$ cat config.mk
export PLATFORM = asap7
export DESIGN_NAME = bus_arbiter_v35
export DESIGN_NICKNAME = d
export VERILOG_FILES = /design/src/rtl/bus_arbiter_v35_pkg.sv /design/src/rtl/bus_arbiter_v35_pick.sv /design/src/rtl/bus_arbiter_v35.sv
export SDC_FILE = /design/constraint.sdc
export NUM_CORES = 1
export LEC_CHECK = 0
export ABC_AREA = 0
export BUFFER_PORTS_ARGS = -buffer_cell BUFx2_ASAP7_75t_R
export CORE_MARGIN = 1
export CORE_UTILIZATION = 50
export CORNER = TC
export DETAILED_ROUTE_END_ITERATION = 7
export GPL_ROUTABILITY_DRIVEN = 0
export PLACE_DENSITY = 0.93
export SYNTH_ARGS = -nofsm -noshare
export SYNTH_HDL_FRONTEND = slang
export SYNTH_SLANG_ARGS = --single-unit
$ cat constraint.sdc
# times in ps, capacitances in fF
create_clock -name clk -period 416 [get_ports clk]
set_input_delay 20.8 -clock clk [delete_from_list [all_inputs] [get_ports clk]]
set_output_delay 20.8 -clock clk [all_outputs]
set_load 0.5 [all_outputs]
$ cat src/rtl/bus_arbiter_v35_pkg.sv
// bus_arbiter_v35_pkg: shared state/requester encodings and default tuning constants for the bus arbiter
package bus_arbiter_v35_pkg;
    typedef enum logic [1:0] {ARB_IDLE, ARB_ISSUE, ARB_WAIT} arb_state_e;
    typedef enum logic [1:0] {
        ARB_EU   = 2'd0,
        ARB_DMA  = 2'd1,
        ARB_RFSH = 2'd2,
        ARB_NONE = 2'd3
    } arb_req_e;
    localparam int RFSH_URGENT_DEF = 8;
    localparam int AGE_W_DEF       = 4;
endpackage

$ cat src/rtl/bus_arbiter_v35_pick.sv
// bus_arb_pick: combinational winner select (lock, urgent refresh, then DMA > EU > RFSH)
module bus_arb_pick
    import bus_arbiter_v35_pkg::*;
#(
    parameter int AGE_W       = AGE_W_DEF,
    parameter int RFSH_URGENT = RFSH_URGENT_DEF
) (
    input  logic [2:0]       req,
    input  logic [AGE_W-1:0] rfsh_age,
    input  logic             locked,
    output arb_req_e         winner
);
    logic urgent;
    always_comb begin
        urgent = req[2] && (rfsh_age >= AGE_W'(RFSH_URGENT));
        winner = locked ? (req[0] ? ARB_EU : ARB_NONE)
               : urgent ? ARB_RFSH
               : req[1] ? ARB_DMA
               : req[0] ? ARB_EU
               : req[2] ? ARB_RFSH
               : ARB_NONE;
    end
endmodule

$ cat src/rtl/bus_arbiter_v35.sv
// bus_arbiter_v35: shares the bus control unit data-pointer port between EU, DMA and refresh
module bus_arbiter_v35
    import bus_arbiter_v35_pkg::*;
#(
    parameter int NREQ        = 3,
    parameter int RFSH_URGENT = RFSH_URGENT_DEF,
    parameter int AGE_W       = AGE_W_DEF
) (
    input  logic                  clk,
    input  logic                  reset,
    input  logic                  ce_1,
    input  logic                  ce_2,
    input  logic [NREQ-1:0]       req,
    input  logic [NREQ-1:0][19:0] req_addr,
    input  logic [NREQ-1:0][15:0] req_dout,
    input  logic [NREQ-1:0]       req_write,
    input  logic [NREQ-1:0]       req_wide,
    input  logic [NREQ-1:0]       req_io,
    input  logic                  eu_lock,
    output logic [NREQ-1:0]       done,
    output logic [15:0]           rdata,
    output logic [1:0]            owner,
    output logic [19:0]           dp_addr,
    output logic [15:0]           dp_dout,
    output logic                  dp_write,
    output logic                  dp_wide,
    output logic                  dp_io,
    output logic                  dp_req,
    input  logic [15:0]           dp_din,
    input  logic                  dp_ready
);
    arb_state_e                   state_q;
    logic [1:0]                   owner_q;
    logic [NREQ-1:0]              done_q;
    logic [15:0]                  rdata_q;
    logic [19:0]                  dp_addr_q;
    logic [15:0]                  dp_dout_q;
    logic                         dp_write_q;
    logic                         dp_wide_q;
    logic                         dp_io_q;
    logic                         dp_req_q;
    logic                         locked_q;
    logic [NREQ-1:0][AGE_W-1:0]   age_q;
    logic [NREQ-1:0][AGE_W-1:0]   age_d;
    arb_req_e                     winner;
    logic [1:0]                   w;
    logic                         grant;
    logic                         unused_ce2;

    assign unused_ce2 = ce_2;
    assign w          = winner;
    assign grant      = (state_q == ARB_IDLE) && dp_ready && (winner != ARB_NONE);

    // A held lock only constrains arbitration while the EU still asserts eu_lock.
    bus_arb_pick #(
        .AGE_W       (AGE_W),
        .RFSH_URGENT (RFSH_URGENT)
    ) u_pick (
        .req      (req),
        .rfsh_age (age_q[ARB_RFSH]),
        .locked   (locked_q && eu_lock),
        .winner   (winner)
    );

    always_comb begin
        age_d = age_q;
        for (int i = 0; i < NREQ; i++)
            age_d[i] = (grant && w == 2'(i)) ? '0
                     : (req[i] && owner_q != 2'(i) && age_q[i] != '1) ? age_q[i] + 1'b1
                     : age_q[i];
    end

    always_ff @(posedge clk or posedge reset) begin
        if (reset) begin
            state_q    <= ARB_IDLE;
            owner_q    <= ARB_NONE;
            done_q     <= '0;
            rdata_q    <= '0;
            dp_addr_q  <= '0;
            dp_dout_q  <= '0;
            dp_write_q <= 1'b0;
            dp_wide_q  <= 1'b0;
            dp_io_q    <= 1'b0;
            dp_req_q   <= 1'b0;
            locked_q   <= 1'b0;
            age_q      <= '0;
        end else begin
            done_q <= '0;
            if (ce_1) begin
                age_q <= age_d;
                case (state_q)
                    ARB_IDLE: begin
                        if (!eu_lock) locked_q <= 1'b0;
                        if (grant) begin
                            state_q    <= ARB_ISSUE;
                            owner_q    <= w;
                            dp_req_q   <= 1'b1;
                            dp_addr_q  <= req_addr[w];
                            dp_dout_q  <= req_dout[w];
                            dp_write_q <= req_write[w];
                            dp_wide_q  <= req_wide[w];
                            dp_io_q    <= req_io[w];
                            if (winner == ARB_EU && eu_lock) locked_q <= 1'b1;
                        end
                    end
                    ARB_ISSUE: begin
                        dp_req_q <= 1'b0;
                        state_q  <= ARB_WAIT;
                    end
                    ARB_WAIT: begin
                        if (dp_ready) begin
                            if (!dp_write_q) rdata_q <= dp_din;
                            done_q  <= NREQ'(1) << owner_q;
                            owner_q <= ARB_NONE;
                            state_q <= ARB_IDLE;
                        end
                    end
                    default: state_q <= ARB_IDLE;
                endcase
            end
        end
    end

    assign done     = done_q;
    assign rdata    = rdata_q;
    assign owner    = owner_q;
    assign dp_addr  = dp_addr_q;
    assign dp_dout  = dp_dout_q;
    assign dp_write = dp_write_q;
    assign dp_wide  = dp_wide_q;
    assign dp_io    = dp_io_q;
    assign dp_req   = dp_req_q;

    a_owner_valid: assert property (@(posedge clk) disable iff (reset)
        (state_q != ARB_IDLE) |-> (owner_q != 2'(ARB_NONE)));
endmodule

Word level (Yosys, flattened, before mapping)
Cells that the tools add are included.
- add/subtract/negate cells: 1
- magnitude comparators: 2
- equality and inequality tests: 8
- shift-type cells: 1
- multiplexer cells: 32
- bitwise gates (word level): 1
- reductions and logical operators: 20
- operators by type and width (operator ; number):
    20-bit binary-select mux with 2-bit select ; 1
    16-bit binary-select mux with 2-bit select ; 1
    20-bit two-way mux ; 1
    2-bit two-way mux ; 9
    16-bit two-way mux ; 1
    3-bit two-way mux ; 3
    3-bit AND reduction ; 3
    1-bit logical AND ; 8
    1-bit two-way mux ; 8
    4-bit two-way mux ; 2
    2-bit != test (second input constant) ; 4
    4-bit AND reduction ; 2
    1-bit binary-select mux with 2-bit select ; 3
    2-bit case mux with 3 select lines ; 1
    2-bit nonzero test ; 3
    4-bit by 1-bit adder with 4-bit output (second input constant) ; 1
    2-bit == test (second input constant) ; 2
    4-bit >= comparator (second input constant) ; 1
    2-bit zero test ; 2
    4-bit != test (second input constant) ; 1
    2-bit case mux with 2 select lines ; 1
    2-bit AND reduction ; 2
    2-bit by 3-bit less-than comparator with 1-bit output (second input constant) ; 1
    1-bit by 2-bit << shifter with 3-bit output (first input constant) ; 1
    other kinds (3) ; 3
- register bits: 68
- input bits: 142
- output and inout port bits: 61
- word-level logic and storage cells: 77

Depth between registers and ports, before layout
Gate-level depths: netlist (run 1).
- word-level depth: 10
- mapped depth: 7
- depth with buffers taken out: 5

Modules after synthesis
A second synthesis (run 1) with hierarchy kept.
- cell total of the unflattened synthesis: 408
- area, all modules: 56.556 um2
- modules (own cells, without submodules) (module ; instances ; cells each ; area an instance (um2) ; seq. area each (um2)):
    bus_arbiter_v35 ; 1 ; 401 ; 55.958 ; 25.777
    bus_arb_pick ; 1 ; 7 ; 0.598 ; 0.000

Worst setup path before layout (run 1)
OpenSTA, ideal clock, no wires.
- path kind: register -> register
- start: register state_q[1]
- end: register dp_addr_q[15] (netlist: dp_addr[15])
- setup time: 8.6 ps
- arrival time: 267.6 ps
- data required time: 407.4 ps
- setup slack: 139.8 ps
- cell stages (with the launch flop): 7
- path buffers: 2
- period minus slack after synthesis: 276.2 ps
- cells stage by stage: DFFASRHQNx1 -> AND3x2 -> OA211x2 -> BUFx6f -> OA211x2 -> BUFx6f -> AO221x2
- word-level cells in the longest chain between the ends: 4
- RTL lines (what ; RTL line ; source):
    start, declared ; bus_arbiter_v35.sv:32 ; arb_state_e state_q;
    start signal, assigned ; bus_arbiter_v35.sv:75 ; state_q <= ARB_IDLE;
    start signal, assigned ; bus_arbiter_v35.sv:95 ; state_q <= ARB_ISSUE;
    start signal, assigned ; bus_arbiter_v35.sv:108 ; state_q <= ARB_WAIT;
    2-bit zero test (*) ; bus_arbiter_v35.sv:52, bus_arbiter_v35.sv:91 ;
    1-bit logical AND (2 in a row) ; bus_arbiter_v35.sv:52 ; assign grant = (state_q == ARB_IDLE) && dp_ready && (winner != ARB_NONE);
    3-bit AND reduction (no line) (*) ; -- ;
    end signal, assigned ; bus_arbiter_v35.sv:98 ; dp_addr_q <= req_addr[w];
    end, declared ; bus_arbiter_v35.sv:36 ; logic [19:0] dp_addr_q;
Every way passes the cells marked *; elsewhere a longest branch is shown, timed or not.
A chain may end at the register's enable or synchronous reset.

Worst setup path after layout (run 1)
- start: register locked_q
- end: register dp_addr_q[12] (netlist: dp_addr[12])
- word-level cells in the longest chain between the ends: 5
- elaborated cells between the ends (all ways): 7
- those cells by class: 1 x eq/ne; 3 x mux; 3 x reduce/logical
- RTL lines (what ; RTL line ; source):
    start, declared ; bus_arbiter_v35.sv:42 ; logic locked_q;
    start signal, assigned ; bus_arbiter_v35.sv:85 ; locked_q <= 1'b0;
    start signal, assigned ; bus_arbiter_v35.sv:93 ; if (!eu_lock) locked_q <= 1'b0;
    start signal, assigned ; bus_arbiter_v35.sv:103 ; if (winner == ARB_EU && eu_lock) locked_q <= 1'b1;
    1-bit logical AND (*) ; bus_arbiter_v35.sv:61 ; .locked (locked_q && eu_lock),
    2-bit two-way mux (*) ; bus_arbiter_v35_pick.sv:16 ; winner = locked ? (req[0] ? ARB_EU : ARB_NONE)
    2-bit != test ; bus_arbiter_v35.sv:52 ;
    1-bit logical AND ; bus_arbiter_v35.sv:52 ;
    3-bit AND reduction (no line) ; -- ;
Every way passes the cells marked *; elsewhere a longest branch is shown, timed or not. The select of a mux whose other input is x is not followed.

==> metrics.md, run 1 <==
| Metric | Value |
|---|---|
| WS Path Type | `reg -> reg` |
| Final WL | `1.69 mm` |
| DR iter-0 viols | `184` |
| Drt first pass iters | `4` |
| Worst R2R Path Depth | `7` |
| Crit share post-route | `81.9%` |
| Final instance area | `83.1 sq um` |
| Final ANT Viol Nets | `0` |
| CP Capture Type | `flip-flop` |
| Max-Cap Viols | `0` |
| Antenna diodes | `0` |
| Crit path max-delay family | `compound AO/OA/AOI/OAI gates` |
| Port Buf Inserts | `201` |
| First-pass GRT wire length | `2.63 mm` |
| Min Tclk post-route | `341 ps` |
| WP data arrival | `398 ps` |
| Final TNS setup | `0 ps` |
| Core area | `112 sq um` |
| Via count | `5803` |
| Inserted Clock Buffers | `9` |
| Vias in the first global route | `5642` |
| Synthesized cell area | `57.0 sq um` |
| Switching power | `0.307 mW` |
| Share of layout cells above drive strength 1 | `47.7%` |
| Bufs and invs on worst path | `3` |
| Final setup margin | `75.4 ps` |
| Initial core utilization | `50.9%` |
| CTS Buffer Depth | `2` |
| Syn Area/Cell | `0.137 sq um` |
| Final Setup Violations | `0` |
| Syn-to-layout area delta | `45.8%` |
| Critical R2R Capture | `dp_addr[12]` |
| Worst Skew | `4.22 ps` |
| Critical R2R Launch | `locked_q` |
| Full die area | `161 sq um` |
| Yosys top cell by area | `DFFASRHQNx1` |
| P_int | `0.638 mW` |
| Synth cell types | `27` |
| Clock Pin Slew Worst Setup and Hold Paths | `22 ps` |
| Leakage power | `56.6 nW` |
| Yosys Warn Count | `1` |
| Max stage delay on crit path | `85 ps` |
| Total global-route track usage | `12.4%` |
| Hold Path End | `dp_addr[11]` |
| CP dominant cell by count | `AO221x1` |
| Max FO, Critical Path | `28` |
| I/O pin count | `203` |
| Final-report max-slew violation count | `0` |
| Pwr/cell area | `11400 nW/um^2` |
| CTS tree | `built` |
| Sequential share of the synthesized area | `45.2%` |
| Placed instance area | `74.4 sq um` |
| Tightest Hold Check Type | `in -> reg` |
| Seq pwr share | `38.7%` |
| Critical Path Slowest Stage Cell | `DFFASRHQNx1` |
| Global route overflow | `0` |
| Worst Max-Slew Pin Slew | `179 ps` |
| Mapped Cells | `416` |
| Worst hold path stage count | `3` |
| CP startpoint kind | `flip-flop` |
| Crit path cell chain | `INVx1 > AO221x1 > OAI21x1 > BUFx3 > AO21x1 > AO221x1 > BUFx2` |
| Combinational power share | `46.9%` |
| RSZ-0062 raised after global routing | `no` |
| Clock share of power | `14.4%` |
| Dpl ws | `100 ps` |
| Vias/cell | `6.88` |
| DRC | `0` |
| Sw Share | `32.5%` |
| Dominant cells by area after synthesis | `DFFASRHQNx1 (45%), AO21x1 (9.0%), AO221x1 (7.9%)` |
| Rows | `39` |
| DIE WIDTH | `12.7 microns` |
| Clock latency on the worst-skew pair | `62 ps` |
| Max_slew headroom | `43.9%` |
| Drt wl/cell | `2.00 microns` |
| Post-synth top area share | `45.2%` |
| Post-layout net count | `904` |
| Critical path required time | `474 ps` |
| Die Height | `12.7 microns` |
| Startpoint of the lowest-slack hold path | `req_addr[11]` |
| Status | `complete, no violations` |
| Largest net degree at the start of global routing | `43` |
| Register bit total from synthesis | `68` |
| Achievable frequency | `2940 MHz` |
| Peak supply drop | `6390 uV` |
| H-Tree Depth | `3` |
| Hold Slack | `1.56 ps` |
| DP Wirelength | `1.18 mm` |
| Post-CTS Setup Inserts | `0` |
| Root Driver | `BUFx4` |
| Final hold vios | `0` |
| Flop2flop setup slack | `75 ps` |
| FILL cells | `510` |
| CTS Sinks | `68` |
-- cell type report --
cell class	count	area, sq um	area share, %
tie cells	68	2.97	3.58
repair buffers	305	22.4	26.9
flip-flops and latches	68	25.8	31.0
multi-input cells	238	24.9	29.9
inverters	72	3.18	3.82
well taps	78	2.27	2.74
clock inverters	3	0.233	0.281
clock buffers	12	1.47	1.77
-- repair_timing --
action / 4_1_cts / 5_1_grt
hold buffers: 83 / 13
resized for setup: 0 / 0
hold endpoints to repair: 71 / 13
-- power by group through the flow --
stage | combinational (mW) | clock, mW | sequential [mW]
floorplan | 0.278 | 0 | 0.360
global placement | 0.406 | 0 | 0.368
detailed placement | 0.414 | 0 | 0.371
CTS | 0.438 | 0.136 | 0.365
global route | 0.465 | 0.142 | 0.371
finish | 0.443 | 0.136 | 0.366
-- cells by family after synthesis --
logic type / synth area share (%)
AOI/OAI and AO/OA: 26.4
xor gates and xnor gates: 0.562
buffers and inverters: 11.1
DFF: 45.2
other: 0.0767
and+or+nand+nor: 16.7
-- layer usage --
| metal | share of wire, % | GRT usage (%) | up-vias | wire, microns |
|---|---|---|---|---|
| M1 | - | - | 2117 | - |
| M2 | 29 | 25.1 | 2906 | 483 |
| M3 | 49 | 25.7 | 649 | 834 |
| M4 | 15 | 4.64 | 131 | 253 |
| M5 | 6.8 | 5.53 | 0 | 115 |
| M6 | 0 | 0 | 0 | 0 |
| M7 | 0 | 0 | - | 0 |
-- worst max path at each step --
stage	from	to	slack, ps	cells past startpoint
6_report	locked_q	dp_addr[12]	75	7
5_1_grt	locked_q	dp_addr[12]	69	7
4_1_cts	locked_q	dp_addr[12]	83	7
3_5_place_dp	state_q[1]	dp_dout[0]	100	4
3_3_place_gp	state_q[1]	dp_dout[4]	104	4
2_1_floorplan	reset	owner[0]	133	1
-- registers in the layout, indices dropped and copies added (netlist names) --
name	cells
owner	2
dp_io	1
state_q	2
dp_req	1
age_q	4
done	3
dp_wide	1
dp_dout	16
locked_q	1
rdata	16
dp_write	1
dp_addr	20
-- placed cells by master, fill, tap and decap left out, types with 2 or more instances in the layout --
cell,count
NAND2x1,4
AND3x1,46
OA21x2,22
OA211x2,3
AND4x1,39
NOR2x1,3
OR3x1,2
AO21x1,59
XNOR2x2,2
BUFx8,2
AO221x2,9
AOI22x1,2
INVx3,2
OR2x2,3
AND2x2,2
BUFx3,8
INVx1,70
BUFx2,297
AO221x1,31
OAI21x1,4
BUFx4,9
OAI22x1,2
DFFASRHQNx1,68
INVx2,2
OR4x1,2
TIEHIx1,68
-- Yosys cell counts --
cell type,instances
BUFx6f,6
AND3x2,1
DFFASRHQNx1,68
NAND2x1,4
INVx2,1
AOI22x1,2
OAI21x1,4
TIEHIx1,1
AO221x1,31
OR4x1,2
BUFx3,2
OA22x2,1
INVx1,71
OA211x2,3
AND3x1,46
OA21x2,22
OR3x1,2
AO221x2,9
AO21x1,59
AND4x1,39
OR2x2,3
OAI22x1,2
AOI21x1,1
BUFx2,29
NOR2x1,3
XNOR2x2,2
AND2x2,2
-- per-stage QoR --
step,utilization [%],power [mW],std cells
global placement,66.5,0.774,733
floorplan,-,0.638,483
finish,74.2,0.945,844
detailed placement,66.5,0.785,733
global route,74.2,0.978,844
CTS,73.4,0.940,831
-- worst min-delay path: stages --
cell	delay, ps
BUFx2	15
AO21x1	20
AO221x1	24
Power figures use the tool's default switching activity.
==> run 2, diff against run 1 <==
Settings changed: ABC_AREA 0 to 1, CORE_UTILIZATION 50 to 46, PLACE_DENSITY 0.93 to 0.88.
Clock period 416 ps to 280 ps, I/O delays scaled along.
==> run 2 against run 1 <==
Against the previous run: the run now ends with negative setup slack unresolved; critical path depth rose by 3; maximum frequency up 18%; utilization is 0.81 points higher; non-clock buffer count rose by 133; clock-buffer cell count stayed put; clock power increased by 54%; sequential share of layout area down 6.8 points; die area is 22% higher; largest cell class is now multi-input combinational cells.
==> metrics.md, run 2 <==
| Metric | Value |
|---|---|
| Status | `complete, but fails checks` |
| Failing checks | `negative setup slack` |
| Root Driver | `BUFx4` |
| Initial core utilization | `46.7%` |
| Final Setup Violations | `35` |
| H-Tree Depth | `3` |
| DIE WIDTH | `14.0 microns` |
| Most frequent cells in the layout | `BUFx2 (399), AOI21x1 (87), INVx1 (76)` |
| Max FFs per register | `20` |
| Min Tclk post-route | `289 ps` |
| Max_slew headroom | `56.3%` |
| Crit path cell chain | `INVx2 > BUFx3 > NAND3x1 > AOI21x1 > OAI21x1 > NOR2x2 > BUFx12f > BUFx12f > NOR2x1 > AOI21x1` |
| Worst R2R Path Depth | `10` |
| Vias/cell | `6.43` |
| Peak supply drop | `4690 uV` |
| Drt wl/cell | `1.96 microns` |
| WS Path Type | `reg -> reg` |
| Crit path max-delay family | `buffers and inverters` |
| Critical R2R Capture | `dp_dout[2]` |
| Die Height | `14.0 microns` |
| Worst Skew | `4.23 ps` |
| RSZ-0062 raised after global routing | `yes` |
| Hold Slack | `2.72 ps` |
| Compound-Gate Fraction of Synth Area | `25.4%` |
| Achievable frequency | `3460 MHz` |
| Core area | `142 sq um` |
| Syn-to-layout area delta | `60.6%` |
| Bufs and invs on worst path | `4` |
| Tightest Hold Check Type | `in -> reg` |
| Final ANT Viol Nets | `0` |
| Register bit total from synthesis | `68` |
| Placed insts | `873` |
| Startpoint of the lowest-slack hold path | `req_addr[19]` |
| Via count | `7101` |
| CTS Sinks | `68` |
| Mapped Cells | `532` |
| Final TNS setup | `-134 ps` |
| Main combinational cell family by area after synthesis | `simple AND/OR/NAND/NOR gates` |
| Share of layout cells above drive strength 1 | `51.0%` |
| Pwr/cell area | `17100 nW/um^2` |
| Critical R2R Launch | `locked_q` |
| Crit share post-route | `103%` |
| Sequential share of the synthesized area | `38.9%` |
| Rows | `44` |
| CP startpoint kind | `flip-flop` |
| Final setup margin | `-8.65 ps` |
| Vias in the first global route | `6527` |
| Final hold vios | `0` |
| Non-filler cells, final | `1104` |
| Post-synth top area share | `38.9%` |
| Critical path required time | `326 ps` |
| Syn Area/Cell | `0.125 sq um` |
| Max-Cap Viols | `0` |
| Port Buf Inserts | `201` |
| Count leader, synth | `AOI21x1` |
| Post-layout net count | `1153` |
| Yosys Warn Count | `1` |
| Total power | `1.81 mW` |
| CP Capture Type | `flip-flop` |
| CTS tree | `built` |
| Final-report max-slew violation count | `0` |
| Total global-route track usage | `12.4%` |
| Synth cell types | `22` |
| Clock Pin Slew Worst Setup and Hold Paths | `23 ps` |
| Post-synth top flop | `DFFASRHQNx1` |
| Clock latency on the worst-skew pair | `63 ps` |
| Leakage power | `81.0 nW` |
| Ys async rst share | `100%` |
| Worst hold path stage count | `4` |
| I/O pin count | `203` |
| Post-synth top cells | `AOI21x1 (87), INVx1 (78), DFFASRHQNx1 (68), NOR2x1 (68), AND3x1 (48)` |
| Yosys top cell by area | `DFFASRHQNx1` |
| Max stage delay on crit path | `74 ps` |
| Post-synthesis xor/xnor area fraction | `0.484%` |
| Flop2flop setup slack | `-9 ps` |
| WP data arrival | `334 ps` |
| Largest net degree at the start of global routing | `42` |
| DP Wirelength | `1.23 mm` |
| Simple-Gate Fraction of Synth Area | `25.6%` |
| Full die area | `196 sq um` |
| Adder-cell share of the synthesized area | `0%` |
| Worst Max-Slew Pin Slew | `140 ps` |
| Global route overflow | `0` |
| Max FO, Critical Path | `7` |
| Synthesized cell area | `66.2 sq um` |
| Final WL | `2.17 mm` |
| First-pass GRT wire length | `3.08 mm` |
| CTS Buffer Depth | `2` |
| DRC | `0` |
| FILL cells | `559` |
| Critical Path Slowest Stage Cell | `DFFASRHQNx1` |
| DR iter-0 viols | `200` |
| Hold Path End | `dp_addr[19]` |
| Dominant cells by area after synthesis | `DFFASRHQNx1 (39%), AOI21x1 (15%), NOR2x1 (9.0%)` |
| Inserted Clock Buffers | `9` |
| Drt first pass iters | `4` |
| Antenna diodes | `0` |
| Most common cell after layout, fill and taps aside | `BUFx2` |
[run 2: final cells by class]
| type | instances | area, sq um | share of cell area, % |
|---|---|---|---|
| clock buffer | 12 | 1.40 | 1.32 |
| clock inverter | 4 | 0.365 | 0.343 |
| inverter | 81 | 3.63 | 3.41 |
| multi-input combinational | 345 | 34.9 | 32.8 |
| sequential | 68 | 25.8 | 24.2 |
| tap | 88 | 2.57 | 2.41 |
| tie | 68 | 2.97 | 2.80 |
| timing repair buffer | 438 | 34.8 | 32.7 |
[run 2: cells by family after synthesis]
kind of cell | count (synthesis)
simple gates | 189
compound gates | 154
buf+inv | 118
flops | 68
xor+xnor | 2
other cells | 1
[run 2: report_power, final]
group,switching [mW],total [mW],internal [mW]
combinational,0.530,1.04,0.514
sequential,0.0698,0.561,0.491
clock,0.111,0.210,0.0982
[run 2: repair_timing]
| action | CTS | global route |
|---|---|---|
| setup buffers | 1 | 10 |
| pin swaps | 0 | 9 |
| gates cloned | 1 | 7 |
| hold endpoints to repair | 91 | 14 |
| gates resized for setup | 4 | 37 |
| hold buffers | 179 | 17 |
| endpoints found under the setup margin | 35 | 47 |
[run 2: how the worst max path moves through the flow]
stage	start	endpoint	slack (ps)	depth (start not counted)
after floorplan	age_q[11]	dp_addr[0]	-2	9
after global placement	locked_q	dp_dout[9]	-5	9
after detailed placement	locked_q	dp_addr[19]	-12	9
after CTS	locked_q	dp_dout[12]	-9	9
after global routing	locked_q	dp_dout[2]	-18	10
final	locked_q	dp_dout[2]	-9	10
[run 2: worst min-delay path: cells and delay by family]
kind | cells | cell delay (ps)
AND/OR/NAND/NOR | 1 | 29
buffers and inverters | 1 | 15
AO/OA/AOI/OAI | 2 | 24
[run 2: layer usage]
metal	up-vias	wire [microns]	track usage [%]
M7	-	0	0
M6	0	0	0
M5	2	164	6.35
M4	157	292	4.13
M3	660	1080	26.3
M2	3664	626	23.8
M1	2618	-	-
[run 2: metrics by stage]
step	area [sq um]	setup WS (ps)	utilization [%]
floorplan	69.2	-2.48	-
global placement	86.3	-5.21	60.9
detailed placement	86.3	-11.7	60.9
CTS	102	-9.05	71.6
global route	106	-18.3	75.0
finish	106	-8.65	75.0
